==> src/rtl/dds_sweep_ctrl.sv <==
// DDS frequency-sweep controller: steps a tuning word from a start value by a fixed increment with a per-word dwell.
// Optional macro DDS_SWEEP_PINGPONG_EN: after the last increment the sweep reverses back to the start word.
module dds_sweep_ctrl #(
    parameter int FTW_W   = 32,
    parameter int CNT_W   = 16,
    parameter int DWELL_W = 16
) (
    input  logic               clock,
    input  logic               reset,
    input  logic               cmd_valid,
    output logic               cmd_ready,
    input  logic [FTW_W-1:0]   cmd_ftw_start,
    input  logic [FTW_W-1:0]   cmd_ftw_step,
    input  logic [CNT_W-1:0]   cmd_steps,
    input  logic [DWELL_W-1:0] cmd_dwell,
    input  logic               cmd_mode,
    input  logic               abort,
    output logic [FTW_W-1:0]   ftw,
    output logic               ftw_valid,
    output logic               mode,
    output logic               phase_clr,
    output logic               busy,
    output logic               done
);

    typedef enum logic [1:0] {
        IDLE  = 2'd0,
        LOAD  = 2'd1,
        DWELL = 2'd2,
        DONE  = 2'd3
    } state_t;

    localparam logic [DWELL_W-1:0] DW_ZERO  = {DWELL_W{1'b0}};
    localparam logic [DWELL_W-1:0] DW_ONE   = {{(DWELL_W-1){1'b0}}, 1'b1};
    localparam logic [CNT_W-1:0]   CNT_ZERO = {CNT_W{1'b0}};
    localparam logic [CNT_W-1:0]   CNT_ONE  = {{(CNT_W-1){1'b0}}, 1'b1};

    state_t             state_r, state_s;
    logic [FTW_W-1:0]   ftw_r, ftw_s;
    logic [FTW_W-1:0]   step_r, step_s;
    logic [CNT_W-1:0]   remaining_r, remaining_s;
    logic [DWELL_W-1:0] dwell_len_r, dwell_len_s;   // dwell length minus one
    logic [DWELL_W-1:0] dwell_cnt_r, dwell_cnt_s;   // cycles left for the current word
    logic               mode_r, mode_s;
    logic               ftw_valid_r, ftw_valid_s;
    logic               phase_clr_r, phase_clr_s;
    logic               busy_r, done_r;
`ifdef DDS_SWEEP_PINGPONG_EN
    logic               dir_r, dir_s;
    logic [CNT_W-1:0]   steps_r, steps_s;
`endif

    // Ready only in IDLE, and never while reset is held.
    assign cmd_ready = (state_r == IDLE) && !reset;

    // Next-state and next-value logic for the sweep sequencer.
    always_comb begin
        state_s     = state_r;
        ftw_s       = ftw_r;
        step_s      = step_r;
        remaining_s = remaining_r;
        dwell_len_s = dwell_len_r;
        dwell_cnt_s = dwell_cnt_r;
        mode_s      = mode_r;
        ftw_valid_s = 1'b0;
        phase_clr_s = 1'b0;
`ifdef DDS_SWEEP_PINGPONG_EN
        dir_s       = dir_r;
        steps_s     = steps_r;
`endif
        case (state_r)
            IDLE: begin
                if (cmd_valid) begin
                    state_s     = LOAD;
                    ftw_s       = cmd_ftw_start;
                    step_s      = cmd_ftw_step;
                    remaining_s = cmd_steps;
                    dwell_len_s = (cmd_dwell == DW_ZERO) ? DW_ZERO : (cmd_dwell - DW_ONE);
                    dwell_cnt_s = dwell_len_s;
                    mode_s      = cmd_mode;
                    ftw_valid_s = 1'b1;
                    phase_clr_s = 1'b1;
`ifdef DDS_SWEEP_PINGPONG_EN
                    dir_s       = 1'b0;
                    steps_s     = cmd_steps;
`endif
                end else begin
                    state_s = IDLE;
                end
            end
            // Dwell expiry is evaluated in LOAD too so a one-cycle dwell advances straight away.
            LOAD, DWELL: begin
                if (abort) begin
                    state_s = DONE;
                end else if (dwell_cnt_r != DW_ZERO) begin
                    dwell_cnt_s = dwell_cnt_r - DW_ONE;
                    state_s     = DWELL;
                end else if (remaining_r != CNT_ZERO) begin
`ifdef DDS_SWEEP_PINGPONG_EN
                    ftw_s       = dir_r ? (ftw_r - step_r) : (ftw_r + step_r);
`else
                    ftw_s       = ftw_r + step_r;
`endif
                    remaining_s = remaining_r - CNT_ONE;
                    dwell_cnt_s = dwell_len_r;
                    ftw_valid_s = 1'b1;
                    state_s     = DWELL;
`ifdef DDS_SWEEP_PINGPONG_EN
                end else if (!dir_r && (steps_r != CNT_ZERO)) begin
                    dir_s       = 1'b1;
                    ftw_s       = ftw_r - step_r;
                    remaining_s = steps_r - CNT_ONE;
                    dwell_cnt_s = dwell_len_r;
                    ftw_valid_s = 1'b1;
                    state_s     = DWELL;
`endif
                end else begin
                    state_s = DONE;
                end
            end
            DONE: begin
                state_s = IDLE;
            end
            default: begin
                state_s = IDLE;
            end
        endcase
    end

    // State and output registers; status flags are registered from the next state.
    always_ff @(posedge clock) begin
        if (reset) begin
            state_r     <= IDLE;
            ftw_r       <= {FTW_W{1'b0}};
            step_r      <= {FTW_W{1'b0}};
            remaining_r <= CNT_ZERO;
            dwell_len_r <= DW_ZERO;
            dwell_cnt_r <= DW_ZERO;
            mode_r      <= 1'b0;
            ftw_valid_r <= 1'b0;
            phase_clr_r <= 1'b0;
            busy_r      <= 1'b0;
            done_r      <= 1'b0;
        end else begin
            state_r     <= state_s;
            ftw_r       <= ftw_s;
            step_r      <= step_s;
            remaining_r <= remaining_s;
            dwell_len_r <= dwell_len_s;
            dwell_cnt_r <= dwell_cnt_s;
            mode_r      <= mode_s;
            ftw_valid_r <= ftw_valid_s;
            phase_clr_r <= phase_clr_s;
            busy_r      <= (state_s == LOAD) || (state_s == DWELL);
            done_r      <= (state_s == DONE);
        end
    end

`ifdef DDS_SWEEP_PINGPONG_EN
    // Direction and step-count registers for the return leg.
    always_ff @(posedge clock) begin
        if (reset) begin
            dir_r   <= 1'b0;
            steps_r <= CNT_ZERO;
        end else begin
            dir_r   <= dir_s;
            steps_r <= steps_s;
        end
    end
`endif

    assign ftw       = ftw_r;
    assign ftw_valid = ftw_valid_r;
    assign mode      = mode_r;
    assign phase_clr = phase_clr_r;
    assign busy      = busy_r;
    assign done      = done_r;

endmodule

==> config.mk <==
export PLATFORM = ihp-sg13g2
export DESIGN_NAME = dds_sweep_ctrl
export DESIGN_NICKNAME = d
export VERILOG_FILES = /design/src/rtl/dds_sweep_ctrl.sv
export SDC_FILE = /design/constraint.sdc
export NUM_CORES = 1
export LEC_CHECK = 0
export BUFFER_PORTS_ARGS = -buffer_cell sg13g2_buf_2
export CAP_MARGIN = 10
export CELL_PAD_IN_SITES_DETAIL_PLACEMENT = 1
export CELL_PAD_IN_SITES_GLOBAL_PLACEMENT = 1
export CORE_UTILIZATION = 25
export CTS_CLUSTER_DIAMETER = 80
export DETAILED_ROUTE_END_ITERATION = 16
export PLACE_DENSITY_LB_ADDON = 0.1
export SYNTH_ARGS = -nofsm -noshare
export SYNTH_HDL_FRONTEND = slang
export SYNTH_SLANG_ARGS = --single-unit
==> constraint.sdc <==
create_clock -name clock -period 3.1 [get_ports clock]
set_input_delay 0.93 -clock clock [delete_from_list [all_inputs] [get_ports clock]]
set_output_delay 0.93 -clock clock [all_outputs]
set_load 0.05 [all_outputs]
Yosys cells after proc, flatten, opt, wreduce, memory -nomap -nowiden
Cells that the tools add are included.
{ "word_totals": {"out_inout_bits": 38, "register_bits": 119} }
{ "classes": {"muxes": 26, "reduce_logical": 13, "n_eq_ne": 11, "n_bitwise": 1, "addsub": 4} }
{ "op_table": {"columns": ["operator", "n"], "rows": [
  ["two-way mux 16 bit", 9],
  ["two-way mux 32 bit", 4],
  ["one-hot mux 16 bit (2 select lines)", 2],
  ["one-hot mux 32 bit (2 select lines)", 1],
  ["subtractor 16 x 1 -> 16 bit, second input constant", 3],
  ["adder 32 bit", 1],
  ["nonzero test 16 bit", 2],
  ["logical NOT 16 bit", 1],
  ["equality test 2 bit, second input constant", 4],
  ["two-way mux 1 bit", 8],
  ["inequality test 2 bit, second input constant", 4],
  ["one-hot mux 2 bit (3 select lines)", 1],
  ["AND reduction 5 bit", 1],
  ["equality test 2 x 1 -> 1 bit, second input constant", 2],
  ["AND reduction 4 bit", 1],
  ["OR reduction 2 bit", 2],
  ["inequality test 3 bit, second input constant", 1],
  ["logical NOT 2 bit", 1],
  ["one-hot mux 1 bit (2 select lines)", 1],
  ["AND reduction 2 bit", 1],
  ["nonzero test 2 bit", 1],
  ["logical AND 1 bit", 1],
  ["logical NOT 1 bit", 1],
  ["logical OR 1 bit", 1],
  ["inverter 1 bit", 1]
]} }

Longest topological paths before layout
Gate-level depths: netlist (run 1).
{ "depth": {"depth_word": 7, "mapped_depth": 18, "depth_no_buf": 12} }

Worst setup path after synthesis (run 1)
No wires, ideal clock.
{ "synth_path": {"kind": "input -> register", "start": "input cmd_dwell[0]", "end": "register dwell_cnt_r[6]", "arrival_ns": 2.655, "path_slack_ns": 0.328, "path_stages": 16, "path_buffers": 4, "cell_sequence": "buf_4 or4_1 buf_2 nor4_1 nand2b_1 nor3_1 nand2b_2 nor4_2 nor2b_1 nor2b_1 buf_4 buf_8 nor2_1 a21oi_1 o21ai_1 and2_1"} }
{ "synth_between": {"elab_chain_cells": 4, "elab_cells_between_ends": 5} }
{ "synth_lines": {"columns": ["element", "line_no", "rtl"], "rows": [
  ["from (decl)", "15", "input logic [DWELL_W-1:0] cmd_dwell,"],
  ["subtractor 16 x 1 -> 16 bit / logical NOT 16 bit (equally long branches)", "78", "dwell_len_s = (cmd_dwell == DW_ZERO) ? DW_ZERO : (cmd_dwell - DW_ONE);"],
  ["two-way mux 16 bit (*)", "78", null],
  ["two-way mux 16 bit (*)", "73", "if (cmd_valid) begin"],
  ["one-hot mux 16 bit (2 select lines) (*)", "71", "case (state_r)"],
  ["to (signal assigned)", "150", "dwell_cnt_r <= dwell_cnt_s;"],
  ["to (decl)", "43", "logic [DWELL_W-1:0] dwell_cnt_r, dwell_cnt_s;"]
]} }
Mark *: on every way between the ends. The rest lies on a longest branch, timed or not. The select of a mux whose other input is x is not followed.
A chain may end at the register's enable or synchronous reset.

Worst setup path after layout (run 1)
{ "layout_path": {"start": "register dwell_cnt_r[0]", "end": "register remaining_r[10]"} }
{ "layout_between": {"elab_chain_cells": 3} }
{ "layout_lines": {"columns": ["element", "line_no", "rtl"], "rows": [
  ["nonzero test 16 bit", "95", "end else if (dwell_cnt_r != DW_ZERO) begin"],
  ["inequality test 2 bit (no line)", null, null],
  ["AND reduction 5 bit (no line)", null, null],
  ["to (signal assigned)", "148", "remaining_r <= remaining_s;"],
  ["to (decl)", "41", "logic [CNT_W-1:0] remaining_r, remaining_s;"]
]} }
Every way passes these cells.

==> results.md, run 1 <==
* Reg power frac at a little under two fifths
* Fin crit period at about 2600 ps
* R2R depth at 13
* Metal2 wire length at about 21000 um
* Register area at 0.00583 mm2
* Setup TNS at 0 ps
* Post-CTS setup buffer count at 0
* Max-slew violation count at 0
* Synth Warn # at 1
* DP Wirelength at 31400 um
* Top-area cell type share of the netlist area at 39.2%
* CTS clk-pin slew, worst paths at roughly 20 ps
* Final period util at a little over 80%
* Worst VDD drop at 26.3 mV
* Vias at 7717
* Largest cells by area after synthesis: dfrbpq_1 39%, nand2_1 7.7%, a21oi_1 6.6%
* H-tree Lvls at 5
* DRT antenna net count at 0
* Seq/Total Area, Yosys at 39.2%
* CTS Buf Count at 49
* Clock Power Share at between 20% and 30%
* Crit. Startpoint: dwell_cnt_r[0]$_SDFFE_PP0P_
* Area grow syn2layout at 23.2%
* Die height at approximately 280 um
* Post-synthesis simple-gate area fraction at 25.2%
* Clock skew at 6.68 ps
* Critical path class: flop to flop
* Max Clock Freq at just under 400 MHz
* Fillers at 4400
* Buffers on Ports at 138
* R2r endpoint: remaining_r[10]$_SDFFE_PP0P_
* Die area at around 0.08 mm2
* Final nets at around 1500
* Max-fanout violation count at 1
* Pin count of the biggest net entering global routing at 17
* CP top delay family: simple AND/OR/NAND/NOR gates
* Metal4 Wirelength at 154 um
* Worst-path maximum fanout at 8
* Dpl cells at 1331
* Placer Congestion at 0.500
* DRC at 0
* Least-Margin Pin Slew at 429 ps
* Layout Cells excl Fill at 1389
* Slowest cell on the critical path: or4_1
* Total power at between 7 and 8 mW
* Final Hold Fails at 0
* Synth Area per Inst at about 14 um2
* Post-route cell area at 0.0183 mm2
* Fraction of layout cells with a size suffix above 1 at 15.0%
* CP Depth at 13
* Arrival time worst endpoint at ~2800 ps
* Detailed-routed wire length on Metal3 at 17800 um
* Post-synthesis compound-gate area fraction at 20.8%
* Worst slew margin at 82.9%
* Worst r2r src: dwell_cnt_r[0]$_SDFFE_PP0P_
* Setup crit end kind: flop
* CP Buf/Inv Count at 3
* N_taps at 0
* Later-pin clock latency in the skew report at 370 ps
* Net Sw Frac at 34.0%
* Row count at 64
* Total track usage at about 6.7%
* Failing checks: max-fanout violations
* Leakage at 2500 nW
* Core area at 0.0589 mm2
* Switch Pwr at 2.66 mW
* Chip width at ~280 um
* Worst Hold Class: flop to flop
* Status: complete, but fails checks
* Max cap viols at 0
* Worst Hold Launch: dwell_len_r[1]$_SDFFE_PP0P_
* N_diodes at 0
* Count of cell types in the netlist at 36
* Num ports at 139
* Clk root buf: buf_8
* Unrepaired setup endpoints after global routing: false
* Syn Inst Count at between 1000 and 1500
* Req. time, crit path at approximately 3300 ps
* Final setup vio count at 0
* # hold bufs at CTS at 0
* Wire per inst at about 28 um
* Number of global-route vias before repair at 8623
* Yosys reg bits at between 100 and 150
* Area of the multi-input gates at 0.00785 mm2
* Initial Util at 25.3%
* Synth area leader: dfrbpq_1
* Via density at 5.56
* Reg-to-reg slack, setup at 520 ps
* Maximum clock insertion buffer count at 3
* CP endpoint: remaining_r[10]$_SDFFE_PP0P_
* Worst setup SP type: flop
* First-pass GRT wire length at 60600 um
* Xor/xnor share of the synthesized area at 5.27%
* Pwr dens at 427 mW/mm2
* Int Power at 5.16 mW
* Drt pass-1 iters at 4
* Largest family of logic cells by synthesized area: simple AND/OR/NAND/NOR gates
* CTS tree: built
* Initial antenna violation count at 0
* CTS resizes at 0
* Comb pwr share at 35.0%
* Mux share of post-synthesis cell area at 1.46%
* Post-Route Utilization at a little under a third
* Area post-placement at around 0.017 mm2
* Post-Route WL at 39400 um
* DR iter-0 viols at 300
* Crit path largest cell delay at 310 ps
* Total gr overflow at 0
* CP cell instances: or4_1 -> nor4_2 -> nand3_1 -> or3_1 -> nor3_2 -> nand2b_2 -> nor4_2 -> or2_1 -> buf_8 -> buf_1 -> buf_1 -> a22oi_1 -> nor2_1
* Clock Sinks at 119
* Post-synthesis cell area at 0.0149 mm2
## stage by stage
step / hold slack (ps) / setup slack [ps]
2_1_floorplan: 274 / 328
4_1_cts: 299 / 469
5_1_grt: 311 / 265
3_3_place_gp: 287 / 253
3_5_place_dp: 293 / 176
6_report: 297 / 522
## flip-flops by register name (all words and copies together), names as in the netlist
register	flops
ftw	32
step_r	32
dwell_cnt_r	16
dwell_len_r	16
remaining_r	16
state_r	2
busy	1
done	1
ftw_valid	1
mode	1
phase_clr	1
## cell type report
cell class	count	area share, %
Clock buffer	49	8.21
Clock inverter	9	0.267
Inverter	27	0.802
Multi-Input combinational cell	826	42.8
Sequential cell	119	31.8
Tie cell	119	4.71
Timing Repair Buffer	240	11.4
## worst min-delay path: cells and delay by family (launching register included)
family           cells  cell delay, ps
flip-flops           1             170
AO/OA/AOI/OAI        1              50
AND/OR/NAND/NOR      1              40
## placed cells by master, fill, tap and decap left out, types with 39 or more instances in the layout
cell type  Yosys  routed
buf_2         13     144
nor2_1       117     117
buf_1         67      90
a22oi_1       43      43
o21ai_1      107     107
nand2_1      157     157
dfrbpq_1     119     119
a21oi_1      109     109
tiehi          1     119
nor3_1        39      39
## routing by layer
metal / up-vias / share of wire (%) / track usage, %
Metal1: 4264 / - / -
Metal2: 3432 / 54 / 16.4
Metal3: 21 / 45 / 11.1
Metal4: 0 / 0.39 / 0
Metal5: - / 0 / 0
## synth_stat cells
master      n
nand2_1   157
dfrbpq_1  119
and3_1      2
buf_8       9
and2_1     27
nor4_2      4
nand3b_1    2
buf_1      67
mux2_1     12
tiehi       1
or2_1      23
nor3_2      1
a21oi_2     1
a21oi_1   109
xor2_1     19
xnor2_1    35
nor4_1     11
nor3_1     39
buf_16      3
nand3_1    13
nor2_1    117
a221oi_1   22
nor2_2      1
inv_1      27
a22oi_1    43
or3_1       3
o21ai_1   107
nor2b_1    15
buf_2      13
nand4_1     6
nand2b_1   25
or4_1       3
a21o_1     26
buf_4       7
and4_1      1
nand2b_2    2
## power groups by stage
stage | sequential [mW] | combinational (mW) | clock, mW
2_1_floorplan | 2.98 | 1.96 | 0
3_3_place_gp | 2.91 | 2.78 | 0
3_5_place_dp | 2.92 | 2.78 | 0
4_1_cts | 2.90 | 2.80 | 2.23
5_1_grt | 2.95 | 3.09 | 2.33
6_report | 2.89 | 2.74 | 2.20
## kinds of logic after synthesis
| group | count (synthesis) |
|---|---|
| multiplexers | 12 |
| flip-flops | 119 |
| XOR/XNOR | 54 |
| buffers and inverters | 126 |
| AND/OR/NAND/NOR | 452 |
| AO/OA/AOI/OAI | 308 |
| other | 1 |
## worst min path at each step
stage	end	slack (ps)	depth (start not counted)
after global placement	remaining_r[15]$_SDFFE_PP0P_	290	2
after global routing	dwell_len_r[1]$_SDFFE_PP0P_	310	2
after CTS	dwell_len_r[2]$_SDFFE_PP0P_	300	2
after floorplan	remaining_r[15]$_SDFFE_PP0P_	270	2
final	dwell_len_r[1]$_SDFFE_PP0P_	300	2
after detailed placement	dwell_len_r[2]$_SDFFE_PP0P_	290	2
(Power assumes the default switching activity.)
==> inputs of run 2 (changes only) <==
- clock period: 3.1 -> 2.19 ns (I/O delays scaled with it)
==> results.md, run 2 (synthesis gave the netlist of run 1 again) <==
* Number of global-route vias before repair at 9044 (+4.9%)
* Clk root buf: buf_8
* Initial antenna violation count at 0 (unchanged)
* DRT antenna net count at 0 (unchanged)
* DRC at 0 (unchanged)
* Max cap viols at 0 (unchanged)
* Unrepaired setup endpoints after global routing: true
* Worst setup SP type: flop
* Hold_ws at 297 ps (+0.103 ps)
* First-pass GRT wire length at 61800 um (+2.1%)
* Chip width at 279 um (unchanged)
* Most common cell after layout, fill and taps aside: buf_1
* Via density at 5.46 (-1.7%)
* Placement Setup Slack at -219 ps (-395 ps)
* Worst-path maximum fanout at 5 (-3)
* Post-route setup slack at 16.1 ps (-506 ps)
* Pwr dens at 592 mW/mm2 (+39%)
* CTS clk-pin slew, worst paths at 30 ps (about the same)
* Die area at 0.0778 mm2 (unchanged)
* Leakage at 2410 nW (-3.7%)
* Post-route cell area at 0.0199 mm2 (+8.6%)
* Total power at 11.8 mW (+51%)
* Worst slew margin at 81.7% (-1.2 points)
* Buffers on Ports at 138 (unchanged)
* Most frequent cells in the layout: 188 x buf_1, 157 x buf_2, 154 x nand2_1, 119 x tiehi, 113 x dfrbpq_1
* Final period util at 99.3% (+16 points)
* Fin crit period at 2170 ps (-404 ps)
* Critical path class: flop to flop
* Status: complete, but fails checks
* Arrival time worst endpoint at 2400 ps (-420 ps)
* Final setup vio count at 0 (unchanged)
* CTS tree: built
* N_taps at 0 (unchanged)
* Area grow syn2layout at 33.8%
* Metal2 wire length at 21700 um (+1.6%)
* Setup TNS at 0 ps (unchanged)
* Total gr overflow at 0 (unchanged)
* Max Clock Freq at 460 MHz (+19%)
* Max-slew violation count at 0 (unchanged)
* Clock skew at 7.43 ps (+0.751 ps)
* Num ports at 139 (unchanged)
* Worst Hold Launch: dwell_len_r[4]$_SDFFE_PP0P_
* Vias at 8289 (+7.4%)
* Crit. Startpoint: step_r[1]$_SDFFE_PP0P_
* Fraction of layout cells with a size suffix above 1 at 17.9% (+2.9 points)
* Final nets at 1612 (+8.7%)
* Die height at 279 um (unchanged)
* Detailed-routed wire length on Metal3 at 18800 um (+5.6%)
* Row count at 64 (unchanged)
* Dpl cells at 1427 (+7.2%)
* Final Hold Fails at 0 (unchanged)
* Total track usage at 6.84% (+0.096 points)
* Req. time, crit path at 2420 ps (-920 ps)
* Failing checks: max-fanout violations
* Fillers at 4394 (-0.14%)
* Setup crit end kind: flop
* Drt pass-1 iters at 4 (unchanged)
* DR iter-0 viols at 305 (+1.7%)
* Max-fanout violation count at 1 (unchanged)
* Layout Cells excl Fill at 1518 (+9.3%)
* Wire per inst at 26.9 um (-5.3%)
* Post-Route Utilization at 33.8% (+2.7 points)
* CTS Buf Count at 49 (unchanged)
* Maximum clock insertion buffer count at 3 (unchanged)
* Core area at 0.0589 mm2 (unchanged)
* DP Wirelength at 32200 um (+2.5%)
* Post-Route WL at 40800 um (+3.5%)
* Later-pin clock latency in the skew report at 370 ps (about the same)
* Area post-placement at 0.0176 mm2 (+5.2%)
* Pin count of the biggest net entering global routing at 17 (unchanged)
* Worst Hold Class: flop to flop
* Initial Util at 25.3% (unchanged)
* Metal4 Wirelength at 167 um (+8.4%)
* Clock Sinks at 119 (unchanged)
* Placer Congestion at 0.497 (-0.56%)
* Worst VDD drop at 10.4 mV (-61%)
* N_diodes at 0 (unchanged)
* Least-Margin Pin Slew at 459 ps (+29.7 ps)
* Worst r2r src: step_r[1]$_SDFFE_PP0P_
* H-tree Lvls at 5 (unchanged)
==> run 2: where the power goes <==
group          internal [mW]  total (mW)  switching, mW
clock                   2.17        3.11          0.935
sequential              3.69        4.00          0.308
combinational           1.96        4.68           2.72
total                   7.83        11.8           3.97
==> run 2: path summary, 6_finish.rpt <==
| check | to | slack (ps) | cells past startpoint |
|---|---|---|---|
| hold / removal | dwell_len_r[4]$_SDFFE_PP0P_ | 300 | 2 |
| setup reg to reg | ftw[25]$_SDFFE_PP0P_ | 20 | 15 |
| setup / recovery | ftw[25]$_SDFFE_PP0P_ | 20 | 15 |
| hold reg to reg | dwell_len_r[4]$_SDFFE_PP0P_ | 300 | 2 |
==> run 2: cell type report <==
| class | count | area [um2] | share of cell area (%) |
|---|---|---|---|
| Sequential cell | 119 | 5840 | 29.3 |
| Timing Repair Buffer | 369 | 3530 | 17.7 |
| Inverter | 27 | 147 | 0.738 |
| Tie cell | 119 | 864 | 4.34 |
| Clock inverter | 9 | 49.0 | 0.246 |
| Clock buffer | 49 | 1500 | 7.55 |
| Multi-Input combinational cell | 826 | 7980 | 40.1 |
==> run 2: timing repair <==
action,CTS,global route
pin swaps,7,57
setup endpoints to repair,9,63
setup buffers,3,32
hold buffers,0,0
resized for setup,6,56
==> run 2: critical path, cell delays in order (launching register included) <==
cell	delay, ps
dfrbpq_2	200
a22oi_1	80
o21ai_1	170
a21oi_1	100
a221oi_1	170
buf_2	120
a221oi_1	100
buf_2	120
a221oi_1	140
buf_2	120
o21ai_1	70
a221oi_1	230
buf_1	130
o21ai_1	70
xnor2_1	100
a221oi_1	110
==> run 2: layer usage <==
layer   GRT usage [%]  part of all wire (%)
Metal4              0                  0.41
Metal5              0                 0.096
Metal2           15.9                    53
Metal3           11.8                    46
==> inputs of run 3 (changes only) <==
- CORE_ASPECT_RATIO: not set -> 0.6
==> results.md, run 3 (synthesis gave the netlist of run 1 again) <==
* Status: complete, but fails checks
* Failing checks: max-fanout violations, negative setup slack
* Leakage at 2330 nW (-3.4%)
* First-pass GRT wire length at 65200 um (+5.5%)
* Row count at 49 (-23%)
* Post-route setup slack at -66.0 ps (-82.1 ps)
* Post-route cell area at 0.0209 mm2 (+5.1%)
* Initial Util at 25.6% (+0.28 points)
* Drt pass-1 iters at 6 (+2)
* Clock Power Share at 32.4% (+6.0 points)
* Post-Route WL at 42700 um (+4.8%)
* Clock skew at 10.9 ps (+3.51 ps)
* Clock Sinks at 119 (unchanged)
* Worst setup SP type: flop
* Int Power at 9.11 mW (+16%)
* Pwr dens at 638 mW/mm2 (+7.8%)
* Initial antenna violation count at 0 (unchanged)
* Setup crit end kind: flop
* Area grow syn2layout at 40.6%
* Crit path largest cell delay at 280 ps (+50 ps)
* N_diodes at 0 (unchanged)
* CP Buf/Inv Count at 2 (-2)
* Final period util at 103% (+3.7 points)
* Final nets at 1620 (+0.50%)
* Chip width at 350 um (+25%)
* CP cell instances: a22oi_1 -> o21ai_1 -> a21oi_1 -> a221oi_1 -> buf_8 -> a221oi_1 -> a221oi_1 -> buf_2 -> o21ai_1 -> a22oi_1 -> xor2_1 -> a22oi_1 -> or2_1 -> a21oi_1
* Setup TNS at -299 ps (-299 ps)
* Comb pwr share at 37.6% (-2.1 points)
* Max cap viols at 0 (unchanged)
* Hold_ws at 300 ps (+2.69 ps)
* Wire per inst at 28.0 um (+4.2%)
* Fraction of layout cells with a size suffix above 1 at 18.5% (+0.69 points)
* Num ports at 139 (unchanged)
* Layout Cells excl Fill at 1526 (+0.53%)
* Number of global-route vias before repair at 9504 (+5.1%)
* Least-Margin Pin Slew at 489 ps (+30.4 ps)
* Dpl cells at 1432 (+0.35%)
* Most common cell after layout, fill and taps aside: buf_1
* Post-Route Utilization at 35.9% (+2.1 points)
* CP top delay family: compound AO/OA/AOI/OAI gates
* Unrepaired setup endpoints after global routing: true
* CTS clk-pin slew, worst paths at 20 ps (about the same)
* DP Wirelength at 34400 um (+6.9%)
* Final setup vio count at 7 (+7)
* Slowest cell on the critical path: a221oi_1
* Placement Setup Slack at -251 ps (-31.8 ps)
* DRC at 0 (unchanged)
* Worst VDD drop at 12.5 mV (+21%)
* Critical path class: flop to flop
* Hold depth at 2 (unchanged)
* Clk root buf: buf_16
* Req. time, crit path at 2350 ps (-70 ps)
* Max-fanout violation count at 1 (unchanged)
* Worst slew margin at 80.5% (-1.2 points)
* Most frequent cells in the layout: 191 x buf_1, 156 x buf_2, 152 x nand2_1, 119 x tiehi, 116 x dfrbpq_1
* N_taps at 0 (unchanged)
* CTS Buf Count at 49 (unchanged)
* CP Depth at 14 (-1)
* DR iter-0 viols at 363 (+19%)
* Total track usage at 7.13% (+0.28 points)
* Later-pin clock latency in the skew report at 300 ps (-70 ps)
* Worst-path maximum fanout at 4 (-1)
* Total gr overflow at 0 (unchanged)
* Final Hold Fails at 0 (unchanged)
* Vias at 8434 (+1.7%)
* Die area at 0.0784 mm2 (+0.72%)
* Arrival time worst endpoint at 2420 ps (+20 ps)
* Via density at 5.53 (+1.2%)
* DRT antenna net count at 0 (unchanged)
* Switch Pwr at 4.24 mW (+7.0%)
* Maximum clock insertion buffer count at 3 (unchanged)
* Pin count of the biggest net entering global routing at 17 (unchanged)
* Total power at 13.4 mW (+13%)
* Net Sw Frac at 31.8% (-1.9 points)
* Buffers on Ports at 138 (unchanged)
* Core area at 0.0582 mm2 (-1.1%)
* H-tree Lvls at 5 (unchanged)
* R2R depth at 14 (-1)
* Reg power frac at 30.0% (-3.9 points)
* CTS tree: built
* Area post-placement at 0.0178 mm2 (+0.79%)
* Placer Congestion at 0.487 (-2.1%)
* Fin crit period at 2260 ps (+82.1 ps)
* Max-slew violation count at 0 (unchanged)
* Worst Hold Class: flop to flop
* Die height at 224 um (-20%)
* Max Clock Freq at 443 MHz (-3.6%)
## run 3: cell types whose count changed in the layout (fill, tap and decap cells not counted), sizes merged
| cell | change |
|---|---|
| buf | +8 |
## run 3: repair_timing
action,4_1_cts,5_1_grt
setup buffers,31,14
resized for setup,7,66
setup endpoints to repair,21,70
hold buffers,0,0
pin swaps,30,57
## run 3: power by group through the flow
| stage | Sequential, mW | Clock [mW] | Combinational, mW |
|---|---|---|---|
| after floorplan | 4.22 | 0 | 2.77 |
| after global placement | 4.03 | 0 | 4.46 |
| after detailed placement | 4.03 | 0 | 4.47 |
| after CTS | 4.01 | 4.39 | 4.68 |
| after global routing | 4.07 | 4.50 | 5.59 |
| final | 4.01 | 4.33 | 5.02 |
## run 3: worst min-delay path: stages (launching register included)
cell	delay [ps]
dfrbpq_1	170
nand2_1	40
a21oi_1	50
## run 3: layout make-up
type | instances | area [um2]
Inverter | 27 | 147
Fill cell | 4275 | 37300
Multi-Input combinational cell | 826 | 8030
Timing Repair Buffer | 377 | 3770
Clock inverter | 9 | 49.0
Sequential cell | 119 | 5840
Clock buffer | 49 | 2220
Tie cell | 119 | 864
## run 3: worst paths after layout
kind	slack, ps	end	from
min	300	dwell_len_r[2]$_SDFFE_PP0P_	dwell_len_r[2]$_SDFFE_PP0P_
max reg2reg	-70	ftw[21]$_SDFFE_PP0P_	step_r[1]$_SDFFE_PP0P_
min reg2reg	300	dwell_len_r[2]$_SDFFE_PP0P_	dwell_len_r[2]$_SDFFE_PP0P_
max	-70	ftw[21]$_SDFFE_PP0P_	step_r[1]$_SDFFE_PP0P_
## run 3: layer usage
layer / wire, um / vias to the layer above / track usage (%)
Metal5: 0 / - / 0
Metal2: 20800 / 3823 / 15.2
Metal1: - / 4553 / -
Metal4: 372 / 0 / 0
Metal3: 21600 / 58 / 13.4
